==> src/rtl/proc_pkg.sv <==
// rtl/proc_pkg.sv - opcode and execute-FSM state constants shared by decoder and execute stage
package proc_pkg;

  localparam logic [2:0] OP_ADD = 3'd0;
  localparam logic [2:0] OP_SUB = 3'd1;
  localparam logic [2:0] OP_AND = 3'd2;
  localparam logic [2:0] OP_OR  = 3'd3;
  localparam logic [2:0] OP_XOR = 3'd4;
  localparam logic [2:0] OP_MOV = 3'd5;
  localparam logic [2:0] OP_MUL = 3'd6;
  localparam logic [2:0] OP_NOP = 3'd7;

  localparam logic [2:0] S_IDLE = 3'd0;
  localparam logic [2:0] S_READ = 3'd1;
  localparam logic [2:0] S_EXEC = 3'd2;
  localparam logic [2:0] S_MUL  = 3'd3;
  localparam logic [2:0] S_WB   = 3'd4;

endpackage

==> src/rtl/alu_comb.sv <==
// rtl/alu_comb.sv - single-cycle ALU for the non-multiply opcodes
module alu_comb
  import proc_pkg::*;
#(
  parameter int DATA_W = 8
) (
  input  logic [DATA_W-1:0] a,
  input  logic [DATA_W-1:0] b,
  input  logic [2:0]        opcode,
  output logic [DATA_W-1:0] result,
  output logic              carry
);

  logic [DATA_W:0] sum;
  logic [DATA_W:0] diff;

  // The extra top bit is the carry-out for ADD and the borrow for SUB.
  assign sum  = {1'b0, a} + {1'b0, b};
  assign diff = {1'b0, a} - {1'b0, b};

  always_comb begin
    result = '0;
    carry  = 1'b0;
    case (opcode)
      OP_ADD: begin
        result = sum[DATA_W-1:0];
        carry  = sum[DATA_W];
      end
      OP_SUB: begin
        result = diff[DATA_W-1:0];
        carry  = diff[DATA_W];
      end
      OP_AND: result = a & b;
      OP_OR:  result = a | b;
      OP_XOR: result = a ^ b;
      OP_MOV: result = a;
      default: begin
        result = '0;
        carry  = 1'b0;
      end
    endcase
  end

endmodule

==> src/rtl/exec_stage.sv <==
// rtl/exec_stage.sv - multi-cycle execute stage: register read, ALU or shift-add multiply, write-back
module exec_stage
  import proc_pkg::*;
#(
  parameter int DATA_W = 8,
  parameter int AW     = 3
) (
  input  logic              clk,
  input  logic              rst,
  input  logic              instr_valid,
  output logic              instr_ready,
  input  logic [2:0]        opcode,
  input  logic [AW-1:0]     dst,
  input  logic [AW-1:0]     src1,
  input  logic [AW-1:0]     src2,
  output logic [AW-1:0]     addr1,
  output logic [AW-1:0]     addr2,
  output logic              rd,
  input  logic [DATA_W-1:0] data_out1,
  input  logic [DATA_W-1:0] data_out2,
  output logic [AW-1:0]     wr_addr,
  output logic              wr,
  output logic [DATA_W-1:0] data_in,
  output logic              zero,
  output logic              carry,
  output logic              busy
);

  localparam int CW = $clog2(DATA_W + 1);

  logic [2:0]          state;
  logic [2:0]          op_q;
  logic [AW-1:0]       dst_q;
  logic [AW-1:0]       src1_q;
  logic [AW-1:0]       src2_q;
  logic [DATA_W-1:0]   a_q;
  logic [DATA_W-1:0]   b_q;
  logic [DATA_W-1:0]   result_q;
  logic                res_carry_q;
  logic [2*DATA_W-1:0] prod_q;
  logic [CW-1:0]       cnt_q;

  logic [DATA_W-1:0]   alu_result;
  logic                alu_carry;
  logic [DATA_W:0]     mul_sum;
  logic [2*DATA_W-1:0] prod_next;

  alu_comb #(.DATA_W(DATA_W)) u_alu (
    .a      (a_q),
    .b      (b_q),
    .opcode (op_q),
    .result (alu_result),
    .carry  (alu_carry)
  );

  // Multiplier sits in the low half and is shifted out as the partial product grows in the high half.
  assign mul_sum   = {1'b0, prod_q[2*DATA_W-1:DATA_W]} + {1'b0, a_q};
  assign prod_next = prod_q[0] ? {mul_sum, prod_q[DATA_W-1:1]}
                               : {1'b0, prod_q[2*DATA_W-1:1]};

  assign instr_ready = (state == S_IDLE);
  assign busy        = !instr_ready;
  assign rd          = (state == S_READ);
  assign addr1       = rd ? src1_q : '0;
  assign addr2       = rd ? src2_q : '0;
  assign wr          = (state == S_WB);
  assign wr_addr     = wr ? dst_q : '0;
  assign data_in     = wr ? result_q : '0;

  always_ff @(posedge clk) begin
    if (rst) begin
      state       <= S_IDLE;
      op_q        <= '0;
      dst_q       <= '0;
      src1_q      <= '0;
      src2_q      <= '0;
      a_q         <= '0;
      b_q         <= '0;
      result_q    <= '0;
      res_carry_q <= 1'b0;
      prod_q      <= '0;
      cnt_q       <= '0;
      zero        <= 1'b0;
      carry       <= 1'b0;
    end else begin
      case (state)
        S_IDLE: begin
          if (instr_valid) begin
            op_q   <= opcode;
            dst_q  <= dst;
            src1_q <= src1;
            src2_q <= src2;
            state  <= S_READ;
          end
        end
        S_READ: begin
          a_q   <= data_out1;
          b_q   <= data_out2;
          state <= S_EXEC;
        end
        S_EXEC: begin
          case (op_q)
            OP_MUL: begin
              prod_q <= {{DATA_W{1'b0}}, b_q};
              cnt_q  <= '0;
              state  <= S_MUL;
            end
            OP_NOP: state <= S_IDLE;
            OP_MOV: begin
              result_q    <= alu_result;
              res_carry_q <= carry;
              state       <= S_WB;
            end
            default: begin
              result_q    <= alu_result;
              res_carry_q <= alu_carry;
              state       <= S_WB;
            end
          endcase
        end
        S_MUL: begin
          prod_q <= prod_next;
          if (cnt_q == CW'(DATA_W - 1)) begin
            result_q    <= prod_next[DATA_W-1:0];
            res_carry_q <= |prod_next[2*DATA_W-1:DATA_W];
            state       <= S_WB;
          end else begin
            cnt_q <= cnt_q + 1'b1;
          end
        end
        S_WB: begin
          zero  <= (result_q == '0);
          carry <= res_carry_q;
          state <= S_IDLE;
        end
        default: state <= S_IDLE;
      endcase
    end
  end

endmodule

==> config.mk <==
export PLATFORM = ihp-sg13g2
export DESIGN_NAME = exec_stage
export DESIGN_NICKNAME = d
export VERILOG_FILES = /design/src/rtl/proc_pkg.sv /design/src/rtl/alu_comb.sv /design/src/rtl/exec_stage.sv
export SDC_FILE = /design/constraint.sdc
export NUM_CORES = 1
export LEC_CHECK = 0
export ABC_CLOCK_PERIOD_IN_PS = 3400
export BUFFER_PORTS_ARGS = -buffer_cell sg13g2_buf_2
export CAP_MARGIN = 5
export CORE_ASPECT_RATIO = 1.1
export CORE_MARGIN = 30
export CORE_UTILIZATION = 65
export CTS_CLUSTER_DIAMETER = 30
export DETAILED_ROUTE_END_ITERATION = 8
export HOLD_SLACK_MARGIN = 0.08
export PLACE_DENSITY = 0.88
export SYNTH_ARGS = -nofsm -noshare
export SYNTH_HDL_FRONTEND = slang
export SYNTH_SLANG_ARGS = --single-unit
==> constraint.sdc <==
create_clock -name clk -period 3.4 [get_ports clk]
set_clock_uncertainty 0.15 [all_clocks]
set_input_delay 0.17 -clock clk [delete_from_list [all_inputs] [get_ports clk]]
set_output_delay 0.17 -clock clk [all_outputs]
set_load 0.03 [all_outputs]
# [Word level (Yosys, flattened, before mapping)]
# Index checks and enable logic that the tools add are counted.
[totals] output_inout_bits=23 wordCells=71 in_bits=31 regBits=62
[op_classes] bitwise=3 add_sub_neg=4 n_reduce_logical=12 eq_ne=17 muxes=22
[ops] op="$pmux 8 s6" count=1
[ops] op="$mux 16" count=2
[ops] op="$pmux 16 s2" count=1
[ops] op="$mux 8" count=3
[ops] op="$add 8x8->9" count=2
[ops] op="$pmux 8 s2" count=1
[ops] op="$eq 3x3->1 const B" count=5
[ops] op="$mux 3" count=5
[ops] op="$eq 3x2->1 const B" count=4
[ops] op="$pmux 3 s4" count=1
[ops] op="$ne 2x2->1 const B" count=5
[ops] op="$sub 8x8->9" count=1
[ops] op="$and 8x8->8" count=1
[ops] op="$logic_not 8->1" count=1
[ops] op="$mux 4" count=2
[ops] op="$or 8x8->8" count=1
[ops] op="$pmux 4 s2" count=1
[ops] op="$reduce_or 8->1" count=1
[ops] op="$xor 8x8->8" count=1
[ops] op="$eq 3x1->1 const B" count=2
[ops] op="$logic_not 3->1" count=2
[ops] op="$pmux 1 s2" count=3
[ops] op="$pmux 3 s2" count=1
[ops] op="$reduce_and 2->1" count=3
[ops] op="7 further kinds" count=8

# [Depth between registers and ports, before layout]
# Gate-level depths: netlist (run 1).
[depth] word_depth=5 mapped_depth=11

# [By module]
# From an unflattened synthesis (run 1), not the netlist that was laid out.
[unflattened] cells_unflattened=618 area_unflattened_um2=8131.5
[by_module_without_submodules] mod="exec_stage" instances=1 cells_each=409 area_per_inst_um2=6108.6
[by_module_without_submodules] mod="alu_comb" instances=1 cells_each=209 area_per_inst_um2=2022.8

# [Least setup slack after synthesis (run 1)]
# No wires, ideal clock.
[synth_path] path_kind="register to register" from="register prod_q[9]" to="register res_carry_q" t_required_ps=3128 t_arrival_ps=1528 slack_ps=1600 synth_period_minus_slack_ps=1800 n_path_buf=2 stages_incl_launch_ff=12 setup_time_ps=122 path_cell_list="dfrbpq_1 -> buf_16 -> a22oi_1 -> or3_1 -> buf_4 -> a22oi_1 -> a21oi_2 -> o21ai_1 -> nand4_1 -> and4_1 -> or3_1 -> a21oi_2"
[synth_between] elab_chain_cells=5
[synth_lines] item="from (decl)" line_no="exec_stage.sv:40" text="logic [2*DATA_W-1:0] prod_q;"
[synth_lines] item="from (signal assigned)" line_no="exec_stage.sv:104" text="prod_q <= {{DATA_W{1'b0}}, b_q};"
[synth_lines] item="from (signal assigned)" line_no="exec_stage.sv:122" text="prod_q <= prod_next;"
[synth_lines] item="$add 8x8->9" line_no="exec_stage.sv:57" text="assign mul_sum = {1'b0, prod_q[2*DATA_W-1:DATA_W]} + {1'b0, a_q};"
[synth_lines] item="$mux 16 (*)" line_no="exec_stage.sv:58" text="assign prod_next = prod_q[0] ? {mul_sum, prod_q[DATA_W-1:1]}"
[synth_lines] item="$reduce_or 8->1 (*)" line_no="exec_stage.sv:125" text="res_carry_q <= |prod_next[2*DATA_W-1:DATA_W];"
[synth_lines] item="$mux 1 (*)" line_no="exec_stage.sv:123" text="if (cnt_q == CW'(DATA_W - 1)) begin"
[synth_lines] item="$pmux 1 s2 (*)" line_no="exec_stage.sv:86" text="case (state)"
[synth_lines] item="to (signal assigned)" line_no="exec_stage.sv:111" text="res_carry_q <= carry;"
[synth_lines] item="to (signal assigned)" line_no="exec_stage.sv:116" text="res_carry_q <= alu_carry;"
[synth_lines] item="to (signal assigned)" line_no="exec_stage.sv:125"
[synth_lines] item="to (decl)" line_no="exec_stage.sv:39" text="logic res_carry_q;"
# Mark *: on every way between the ends. The rest lies on a longest branch, timed or not. The select of a mux whose other input is x is not followed.
# A chain may end at the register's enable or synchronous reset.

# [Worst setup path in the final report (run 1)]
[layout_path] from="register a_q[2]" to="register res_carry_q"
[layout_between] elab_chain_cells=5 elab_cells_between_ends=9 cone_classes="add/sub: 3; mux: 5; reduce/logical: 1"
[layout_lines] item="from (decl)" line_no="exec_stage.sv:36" text="logic [DATA_W-1:0] a_q;"
[layout_lines] item="from (signal assigned)" line_no="exec_stage.sv:97" text="a_q <= data_out1;"
[layout_lines] item="$add 8x8->9" line_no="exec_stage.sv:57"
[layout_lines] item="$mux 16" line_no="exec_stage.sv:58"
[layout_lines] item="$reduce_or 8->1" line_no="exec_stage.sv:125"
[layout_lines] item="$mux 1" line_no="exec_stage.sv:123"
[layout_lines] item="$pmux 1 s2 (*)" line_no="exec_stage.sv:86"
# Marks and branches as above.

==> results of run 1 <==
-- cell type report --
class                      count  area (um^2)  area share, %
sequential                    62         3040           29.7
clock inverter                 2         10.9          0.106
clock buffer                  17          392           3.83
inverter                      23          125           1.22
timing repair buffer         149         1510           14.8
multi-input combinational    502         4700           45.9
tie                           62          450           4.40
-- sequential cells by signal, indices dropped and copies added (netlist names) --
signal	flops
b_q	8
cnt_q	4
dst_q	3
prod_q	16
zero	1
a_q	8
state	3
src1_q	3
src2_q	3
res_carry_q	1
op_q	3
result_q	8
carry	1
-- cell families after synthesis --
family / Yosys count / synth area share (%)
buf+inv: 79 / 7.42
other cells: 1 / 0.0868
compound gates: 171 / 20.7
flops: 62 / 36.3
xor+xnor: 20 / 3.47
simple gates: 305 / 30.6
mux: 6 / 1.30
-- power by group through the flow --
| stage | registers [W] | logic (W) | clock network [W] |
|---|---|---|---|
| final | 0.00107 | 0.000355 | 0.000568 |
| after floorplan | 0.00105 | 0.000232 | 0 |
| after detailed placement | 0.00107 | 0.000301 | 0 |
| after CTS | 0.00106 | 0.000331 | 0.000568 |
| after global placement | 0.00107 | 0.000290 | 0 |
| after global routing | 0.00107 | 0.000381 | 0.000603 |
-- worst register-to-register path: cells and delay by family (launching register included) --
family / cells / stage delay [ps]
compound gates: 4 / 550
flops: 1 / 220
simple gates: 5 / 870
buf+inv: 2 / 330
-- cells in the final DEF (no fill, tap or decap) --
cell type,count
a21oi_1,71
inv_1,25
buf_4,1
or3_1,9
nor3_1,22
mux2_1,6
dlygate4sd3_1,37
and3_1,3
a21oi_2,2
xor2_1,5
and2_1,34
nand3_1,26
o21ai_1,51
nor4_1,4
buf_2,53
and4_1,6
a21o_1,6
nand2b_1,14
or2_1,4
tiehi,62
xnor2_1,15
buf_1,59
nor2_1,57
nand2_1,111
a22oi_1,20
nor2b_1,9
buf_8,16
dfrbpq_1,62
nand3b_1,3
nand4_1,3
a221oi_1,21
-- routing by layer --
layer	track usage, %	vias up	wire, um
Metal1	-	2539	-
Metal3	13.7	461	8560
Metal4	2.02	14	3040
Metal2	26.6	2457	10600
Metal5	0	-	79
-- per-stage QoR --
stage / util [%] / total power, W / hold slack, ps
4_1_cts: 81.1 / 0.00196 / 127
5_1_grt: 81.1 / 0.00205 / 159
2_1_floorplan: - / 0.00129 / 105
3_3_place_gp: 73.2 / 0.00136 / 114
6_report: 81.1 / 0.00199 / 141
3_5_place_dp: 73.2 / 0.00137 / 116
-- worst paths after layout --
check                         from                        to  slack, ps  cells after the start
min          cnt_q[3]$_SDFFE_PP0P_     cnt_q[3]$_SDFFE_PP0P_        140                      2
max reg2reg    a_q[2]$_SDFFE_PP0P_  res_carry_q$_SDFFE_PP0P_       1160                     11
min reg2reg  cnt_q[3]$_SDFFE_PP0P_     cnt_q[3]$_SDFFE_PP0P_        140                      2
max            a_q[2]$_SDFFE_PP0P_  res_carry_q$_SDFFE_PP0P_       1160                     11
-- repair_timing --
item                                    4_1_cts  5_1_grt
hold buffers                                 37        0
hold endpoints to repair                     49        0
endpoints found under the setup margin        0        0
==> impl_results.md, run 1 <==
* CP bufs+invs at 2
* Synth area leader: dfrbpq_1
* Comb power frac at between 15 and 20%
* Layout Nets at between 800 and 900
* Mapped Cells at 644
* DP Cell Count at around 760
* Resized cells post-CTS at 0
* CP required at 3460 ps
* Yosys warns at 1
* Max-slew violation count at 0
* Slew margin rel. at roughly 79%
* Core area at 12,600 um^2
* Final Non-Filler Cells at just over 800
* Final worst path period share at around two thirds
* Post-Place Cell Area at 9220 um^2
* Max FO, Critical Path at 7
* Clock share of power at between 20% and 30%
* Pin count of the biggest net entering global routing at 17
* First-pass GRT wire length at 34,900 um
* P_leak at approximately 220 nW
* Max-fanout violation count at 1
* Routed WL at roughly 22,000 um
* Initial DRT Pass Iterations at 5
* Slowest CP cell: nand4_1
* Predominant post-synthesis flop cell: dfrbpq_1
* CP top delay family: simple AND/OR/NAND/NOR gates
* Drt via density at roughly 6.7
* Critical Path Start Type: flop
* Maximum VDD drop at ~4.1 mV
* Fill count at around 480
* DRT iter0 DRCs at about 540
* Fin. Hold Viols at 0
* Crit-path cells: buf_1 > buf_1 > nor2_1 > or3_1 > a22oi_1 > a21oi_2 > o21ai_1 > nand4_1 > and4_1 > or3_1 > a21oi_2
* Layout cell share with drive strength beyond 1 at between 8 and 9%
* Worst min-delay path category: flop to flop
* Full die area at 30,100 um^2
* Max Freq at around 450 MHz
* Final setup violating endpoints at 0
* Violated checks: fanout limit
* TritonCTS buffer count at 17
* Status: finished, violations left
* Mapped Avg Cell Area at 13.0 um^2
* Initial antenna violation count at 0
* CTS tree: done
* Seq cells post-synth at 62
* Yosys top cell area share at around 36%
* WL/cell at about 27 um
* Initial Util at between 60% and 70%
* Top-count cell post-synth: nand2_1
* I/O Buffers at between 50 and 60
* Reg clk slew, reported paths at about 30 ps
* Antenna cell count at 0
* Synth cell count leaders: nand2_1 (111), a21oi_1 (71), dfrbpq_1 (62)
* Crit path largest cell delay at 250 ps
* I/O pins at 54
* Vias in the first global route at approximately 5,100
* Pwr Density at around 200 nW/um^2
* RSZ-0062 raised after global routing: false
* WS Path Type: flop to flop
* Max clock buf depth at 2
* GP Congestion at approximately 0.54
* Worst slew pin tran at 535 ps
* Period minus WS final at roughly 2200 ps
* Setup TNS at 0 ps
* CTS root buffer: buf_4
* Setup ws final at roughly 1200 ps
* Placement Setup Slack at 1230 ps
* Critical path endpoint category: flop
* Switching pwr at 0.000461 W
* H-tree depth at 4
* Max Cap Viol at 0
* Top cells by area, synth: dfrbpq_1 (36%), nand2_1 (9.6%), a21oi_1 (7.7%), o21ai_1 (5.5%), nor2_1 (4.9%)
* Die Y at between 150 and 200 um
* Antenna Nets Post-Route at 0
* Switching Share at between 20% and 30%
* Post-DP HPWL at between 15,000 and 20,000 um
* Area delta synth->final at 22.3%
* Cell area after synthesis at roughly 8400 um^2
* Row count at 31
* Global route total overflow at 0
* Clk sinks at 62
* Residual DRC at 0
* Tot GR Track Use at 10.1%
* Die X at roughly 170 um
* Tapcell count at 0
* Sequential Power Share at a little over half
* Post-CTS Setup Bufs at 0
* Seq/Total Area, Yosys at roughly 36%
* Clock latency on the worst-skew pair at roughly 330 ps
* Layout Cell Area excl Fill at approximately 10,000 um^2
* WP data arrival at 2300 ps
* Synth cell types at 31
* DR vias at 5,471
* Cell Int Power at roughly 0.0015 W
(Power assumes the default switching activity.)
==> run 2: changes to the inputs <==
Settings changed: ABC_CLOCK_PERIOD_IN_PS 3400 to 1900, CORE_UTILIZATION 65 to 54, PLACE_DENSITY 0.88 to 0.78.
Clock period 3.4 ns to 1.9 ns, I/O delays scaled along.
==> run 2 against run 1 <==
The flow still finishes with violations (fanout limit); fmax rose by 22%; register-to-register slack lost 1100 ps; largest power group unchanged; cell count increased by 3.2%.
==> impl_results.md, run 2 (synthesis gave the netlist of run 1 again) <==
* Status: finished, violations left
* Violated checks: fanout limit
* Hold path endpoint: cnt_q[3]$_SDFFE_PP0P_
* Crit-path cells: a22oi_1 > buf_1 > or3_1 > a22oi_1 > buf_1 > nor4_1 > a221oi_1 > and4_1 > o21ai_1 > a221oi_1 > a21oi_2
* I/O Buffers at 53
* Largest register by flop count: prod_q
* Area of the multi-input gates at approximately 4700 um^2
* Clock latency on the worst-skew pair at roughly 330 ps
* I/O pins at 54
* Residual DRC at 0
* Initial DRT Pass Iterations at 7
* Pwr Density at around 340 nW/um^2
* Reg clk slew, reported paths at around 30 ps
* Max-fanout violation count at 1
* Worst hold start: cnt_q[3]$_SDFFE_PP0P_
* CTS tree: done
* WL/cell at 24.0 um
* Worst R2R Setup Slack at between 60 and 70 ps
* Period minus WS final at between 1500 and 2000 ps
* Vias in the first global route at 4,851
* H-tree depth at 4
* Worst flop-to-flop path startpoint: a_q[1]$_SDFFE_PP0P_
* Final worst path period share at a little over nine tenths
* First-pass GRT wire length at ~31,000 um
* Post-DP HPWL at 15,500 um
* Drt via density at ~6.3
* Worst min-delay path category: flop to flop
* CTS root buffer: buf_4
* Max Cap Viol at 0
* Max-slew violation count at 0
* DR vias at about 5,300
* Row count at 34
* GP Congestion at approximately 0.53
* Max Freq at between 500 and 600 MHz
* Antenna cell count at 0
* Maximum VDD drop at a little under 8 mV
* Fin. Hold Viols at 0
* Max reg flops at 16
* Sequential standard cell area at just over 3000 um^2
* Layout Nets at between 800 and 900
* Max FO, Critical Path at 7
* Core area at 15,200 um^2
* DRT iter0 DRCs at 376
* Most frequent cells in the layout: nand2_1 (110), buf_1 (73), a21oi_1 (70)
* Setup TNS at 0 ps
* Tapcell count at 0
* DP Cell Count at about 780
* Post-Place Cell Area at ~9400 um^2
* TritonCTS buffer count at 17
* Full die area at approximately 34,000 um^2
* Crit path largest cell delay at 240 ps
* WP data arrival at between 1500 and 2000 ps
* Critical Path Start Type: flop
* Initial Util at 55.1%
* Reg2Reg Depth at 11
* Pin count of the biggest net entering global routing at 17
* Worst r2r dst: res_carry_q$_SDFFE_PP0P_
* Tot GR Track Use at around 8.0%
* CP bufs+invs at 2
* Final Non-Filler Cells at roughly 840
* CP required at between 1500 and 2000 ps
* Final setup violating endpoints at 0
* P_leak at roughly 350 nW
* Routed WL at approximately 20,000 um
* Antenna Nets Post-Route at 0
* Die X at roughly 180 um
* Slowest CP cell: dfrbpq_1
* Initial antenna violation count at 0
* Max clock buf depth at 2
* Layout Cell Area excl Fill at ~10,000 um^2
* Worst slew pin tran at ~430 ps
* Fill count at about 760
* Most common cell after layout, fill and taps aside: nand2_1
* Clk sinks at 62
* Area delta synth->final at 25.4%
* Slew margin rel. at slightly above 80%
* Hold path depth at 2
* Die Y at 191 um
* Layout cell share with drive strength beyond 1 at between 10% and 20%
* WS Path Type: flop to flop
* Critical path endpoint category: flop
* Global route total overflow at 0
* CP top delay family: compound AO/OA/AOI/OAI gates
-- run 2: cell types whose count changed in the layout (fill, tap and decap cells not counted), moves of 2 or more --
cell and change:
buf_2 +9, dlygate4sd3_1 +2, buf_1 +14, dfrbpq_1 -4, dfrbpq_2 +4
-- run 2: worst min-delay path: cells and delay by family (launching register included) --
family | cells | cell delay, ps
flip-flops | 1 | 180
buffers and inverters | 1 | 30
AND/OR/NAND/NOR | 1 | 30
-- run 2: what timing repair did --
action	CTS	global route
setup endpoints to repair	1	8
hold buffers	39	0
setup buffers	1	7
cloned	0	0
hold endpoints to repair	49	0
resized for setup	0	8
pin swaps	2	9
-- run 2: worst max path at each step --
stage	startpoint	to	slack [ps]	cells past startpoint
finish	a_q[1]$_SDFFE_PP0P_	res_carry_q$_SDFFE_PP0P_	60	11
global route	a_q[1]$_SDFFE_PP0P_	result_q[6]$_SDFFE_PP0P_	-10	11
CTS	a_q[1]$_SDFFE_PP0P_	result_q[6]$_SDFFE_PP0P_	20	10
detailed placement	a_q[0]$_SDFFE_PP0P_	prod_q[14]$_SDFFE_PP0P_	6	10
global placement	a_q[1]$_SDFFE_PP0P_	result_q[6]$_SDFFE_PP0P_	100	10
floorplan	prod_q[9]$_SDFFE_PP0P_	res_carry_q$_SDFFE_PP0P_	100	11
-- run 2: power by group --
group | internal, W | switching (W)
logic | 0.000259 | 0.000368
clock network | 0.000636 | 0.000380
registers | 0.00186 | 0.0000518
total | 0.00275 | 0.000799
-- run 2: area by class of cell --
type / count / share of cell area (%)
clock inverter: 2 / 0.104
multi-input combinational: 502 / 44.9
clock buffer: 17 / 3.74
inverter: 23 / 1.19
sequential: 62 / 29.0
tie: 62 / 4.29
timing repair buffer: 175 / 16.7
-- run 2: metal layers --
metal	track usage (%)	up-vias	routed length [um]
Metal5	0	-	22
Metal4	0.429	2	1510
Metal3	11.1	281	7890
Metal2	21.5	2390	10800
Metal1	-	2597	-
-- run 2: stage by stage --
stage | utilization, % | setup slack (ps) | power, W | hold WS, ps
after CTS | 68.6 | 20.8 | 0.00354 | 131
after detailed placement | 61.7 | 5.55 | 0.00246 | 119
after global routing | 69.1 | -10.4 | 0.00369 | 127
after floorplan | - | 100 | 0.00230 | 50.8
after global placement | 61.7 | 104 | 0.00245 | 116
final | 69.1 | 62.9 | 0.00355 | 129
==> run 3: changes to the inputs <==
Settings changed: ABC_AREA from default to 1, CORE_UTILIZATION 54 to 53.
==> run 3 against run 2 <==
The flow still finishes with violations (fanout limit); first-iteration DRC count down 38%; sequential share of layout area rose by 4.1 points; clock power about the same; via count is 21% lower; cell count decreased by 14%; design area fell by 13%; utilization is 1.4 points lower; sequential power is 7% higher; combinational power is 43% higher; register-to-register slack improved by 80 ps; wire length is 18% lower; synthesized cell count is 15% lower; critical path type unchanged; largest power group unchanged.
==> impl_results.md, run 3 <==
* Status: finished, violations left
* Violated checks: fanout limit
* Top-count cell post-synth: a21oi_1
* WL/cell at roughly 23 um
* Slew margin rel. at between 80 and 90%
* Cell Int Power at between 0.002 and 0.003 W
* Initial DRT Pass Iterations at 4
* Layout cell share with drive strength beyond 1 at approximately a fifth
* Critical Path Start Type: flop
* CTS tree: done
* DRT iter0 DRCs at roughly 240
* Max clock buf depth at 2
* I/O pins at 54
* Top cells by area, synth: dfrbpq_1 (41%), a21oi_1 (9.7%), o21ai_1 (7.4%), nand2_2 (6.5%), inv_1 (5.2%)
* Switching Share at between 20% and 30%
* Global route total overflow at 0
* Final setup violating endpoints at 0
* Drt via density at 5.75
* Predominant post-synthesis flop cell: dfrbpq_1
* Mapped Cells at approximately 550
* Placement Setup Slack at between 200 and 250 ps
* DR vias at between 4,000 and 5,000
* DP Cell Count at between 600 and 700
* Seq/Total Area, Yosys at between 40 and 50%
* Synth cell types at 28
* Clock share of power at between 20% and 30%
* P_leak at about 320 nW
* Synth area leader: dfrbpq_1
* Clock latency on the worst-skew pair at 330 ps
* Vias in the first global route at 3,986
* Mapped Avg Cell Area at about 13 um^2
* Gr busiest metal: Metal2
* Sequential Power Share at between 50% and 60%
* Final worst path period share at about 93%
* GP Congestion at about 0.54
* WS Path Type: flop to flop
* Yosys warns at 1
* Max FO, Critical Path at 4
* Initial antenna violation count at 0
* Max reg flops at 16
* Most frequent cells in the layout: a21oi_1 (78), inv_1 (72), dfrbpq_1 (62), tiehi (62), o21ai_1 (60)
* CP required at about 2000 ps
* Initial Util at 54.1%
* GRT Metal3 Usage at between 10 and 15%
* Cell area after synthesis at 7320 um^2
* Max Cap Viol at 0
* Antenna cell count at 0
* Die X at 172 um
* Reg clk slew, reported paths at around 30 ps
* Post-DP HPWL at between 10,000 and 15,000 um
* Layout Nets at around 750
* I/O Buffers at 53
* Switching pwr at 0.00104 W
* Worst slew pin tran at 334 ps
* Pin count of the biggest net entering global routing at 17
* Antenna Nets Post-Route at 0
* WP data arrival at around 1800 ps
* Maximum VDD drop at 5.07 mV
* Setup TNS at 0 ps
* Final Non-Filler Cells at ~720
* Max-slew violation count at 0
* Largest register by flop count: prod_q
* First-pass GRT wire length at ~26,000 um
* Residual DRC at 0
* Total power at between 0.003 and 0.004 W
* Core Util, Final at 67.7%
* CTS root buffer: buf_4
* Period minus WS final at 1760 ps
* Critical path endpoint category: flop
* Row count at 32
* Fin. Hold Viols at 0
* TritonCTS buffer count at 17
* Metal2 global-route usage at 19.6%
* Comb power frac at between 20% and 30%
* RSZ-0062 raised after global routing: false
* Core area at roughly 14,000 um^2
* Area delta synth->final at 25.1%
* Setup ws final at between 100 and 150 ps
* Die Y at roughly 180 um
* Max Freq at 569 MHz
* Clk sinks at between 60 and 70
* H-tree depth at 4
* Pwr Density at 432 nW/um^2
* Tot GR Track Use at under 10%
* Routed WL at about 17,000 um
* Max-fanout violation count at 1
* Yosys top cell area share at about two fifths
* Seq cells post-synth at 62
* Tapcell count at 0
* Metal4 GRT Util at 0.283%
* Full die area at around 32,000 um^2
* Worst min-delay path category: flop to flop
* Most common cell after layout, fill and taps aside: a21oi_1
* Synth cell count leaders: a21oi_1 (78), inv_1 (70), dfrbpq_1 (62)
==> run 3: path summary, 6_finish.rpt <==
path                                       startpoint                      to  slack, ps  cells after the start
worst max-delay path            state[1]$_SDFFE_PP0P_  src1_q[2]$_SDFFE_PP0P_        140                      8
worst min-delay path            cnt_q[3]$_SDFFE_PP0P_   cnt_q[3]$_SDFFE_PP0P_        140                      2
worst max register to register  state[1]$_SDFFE_PP0P_  src1_q[2]$_SDFFE_PP0P_        140                      8
worst min register to register  cnt_q[3]$_SDFFE_PP0P_   cnt_q[3]$_SDFFE_PP0P_        140                      2
==> run 3: cells by family after synthesis <==
family | share of synthesized area, %
other cells | 0.0991
simple gates | 24.9
compound gates | 21.4
flops | 41.5
xor+xnor | 2.38
buf+inv | 9.74
==> run 3: worst max-delay path: stages, from the launching register on <==
cell           delay [ps]
dfrbpq_1              200
nor2_1                100
nand2_2               100
inv_1                  80
nand2_2                80
o21ai_1                90
dlygate4sd3_1         400
a21oi_1                50
dlygate4sd3_1         390
==> run 3: routing by layer <==
metal / part of all wire, % / vias up / routed length, um
Metal1: - / 2148 / -
Metal2: 55 / 1840 / 9150
Metal3: 38 / 167 / 6360
Metal4: 6.4 / 2 / 1070
Metal5: 0.18 / - / 30
==> run 3: final cells by class <==
cell class                      instances  area, um^2
Timing Repair Buffer                  124        1290
Sequential cell                        62        3040
Fill cell                             691        4370
Tie cell                               62         450
Inverter                               74         410
Multi-Input combinational cell        382        3570
Clock buffer                           17         392
Clock inverter                          2        10.9
==> run 3: power groups by stage <==
| stage | clock network, W | logic [W] | registers (W) |
|---|---|---|---|
| finish | 0.00101 | 0.000898 | 0.00205 |
| global route | 0.00108 | 0.000993 | 0.00207 |
| CTS | 0.00103 | 0.000879 | 0.00206 |
| detailed placement | 0 | 0.000832 | 0.00207 |
| global placement | 0 | 0.000806 | 0.00207 |
| floorplan | 0 | 0.000675 | 0.00202 |
==> run 3: stage by stage <==
stage	hold slack, ps	cell area (um^2)
CTS	137	9150
finish	138	9160
global placement	114	8220
detailed placement	113	8220
floorplan	44.5	7770
global route	140	9160
==> run 3: repair_timing <==
item | in CTS | in global routing
setup buffers | 0 | 1
hold endpoints to repair | 48 | 0
gates resized for setup | 0 | 2
endpoints found under the setup margin | 0 | 1
hold buffers | 32 | 0
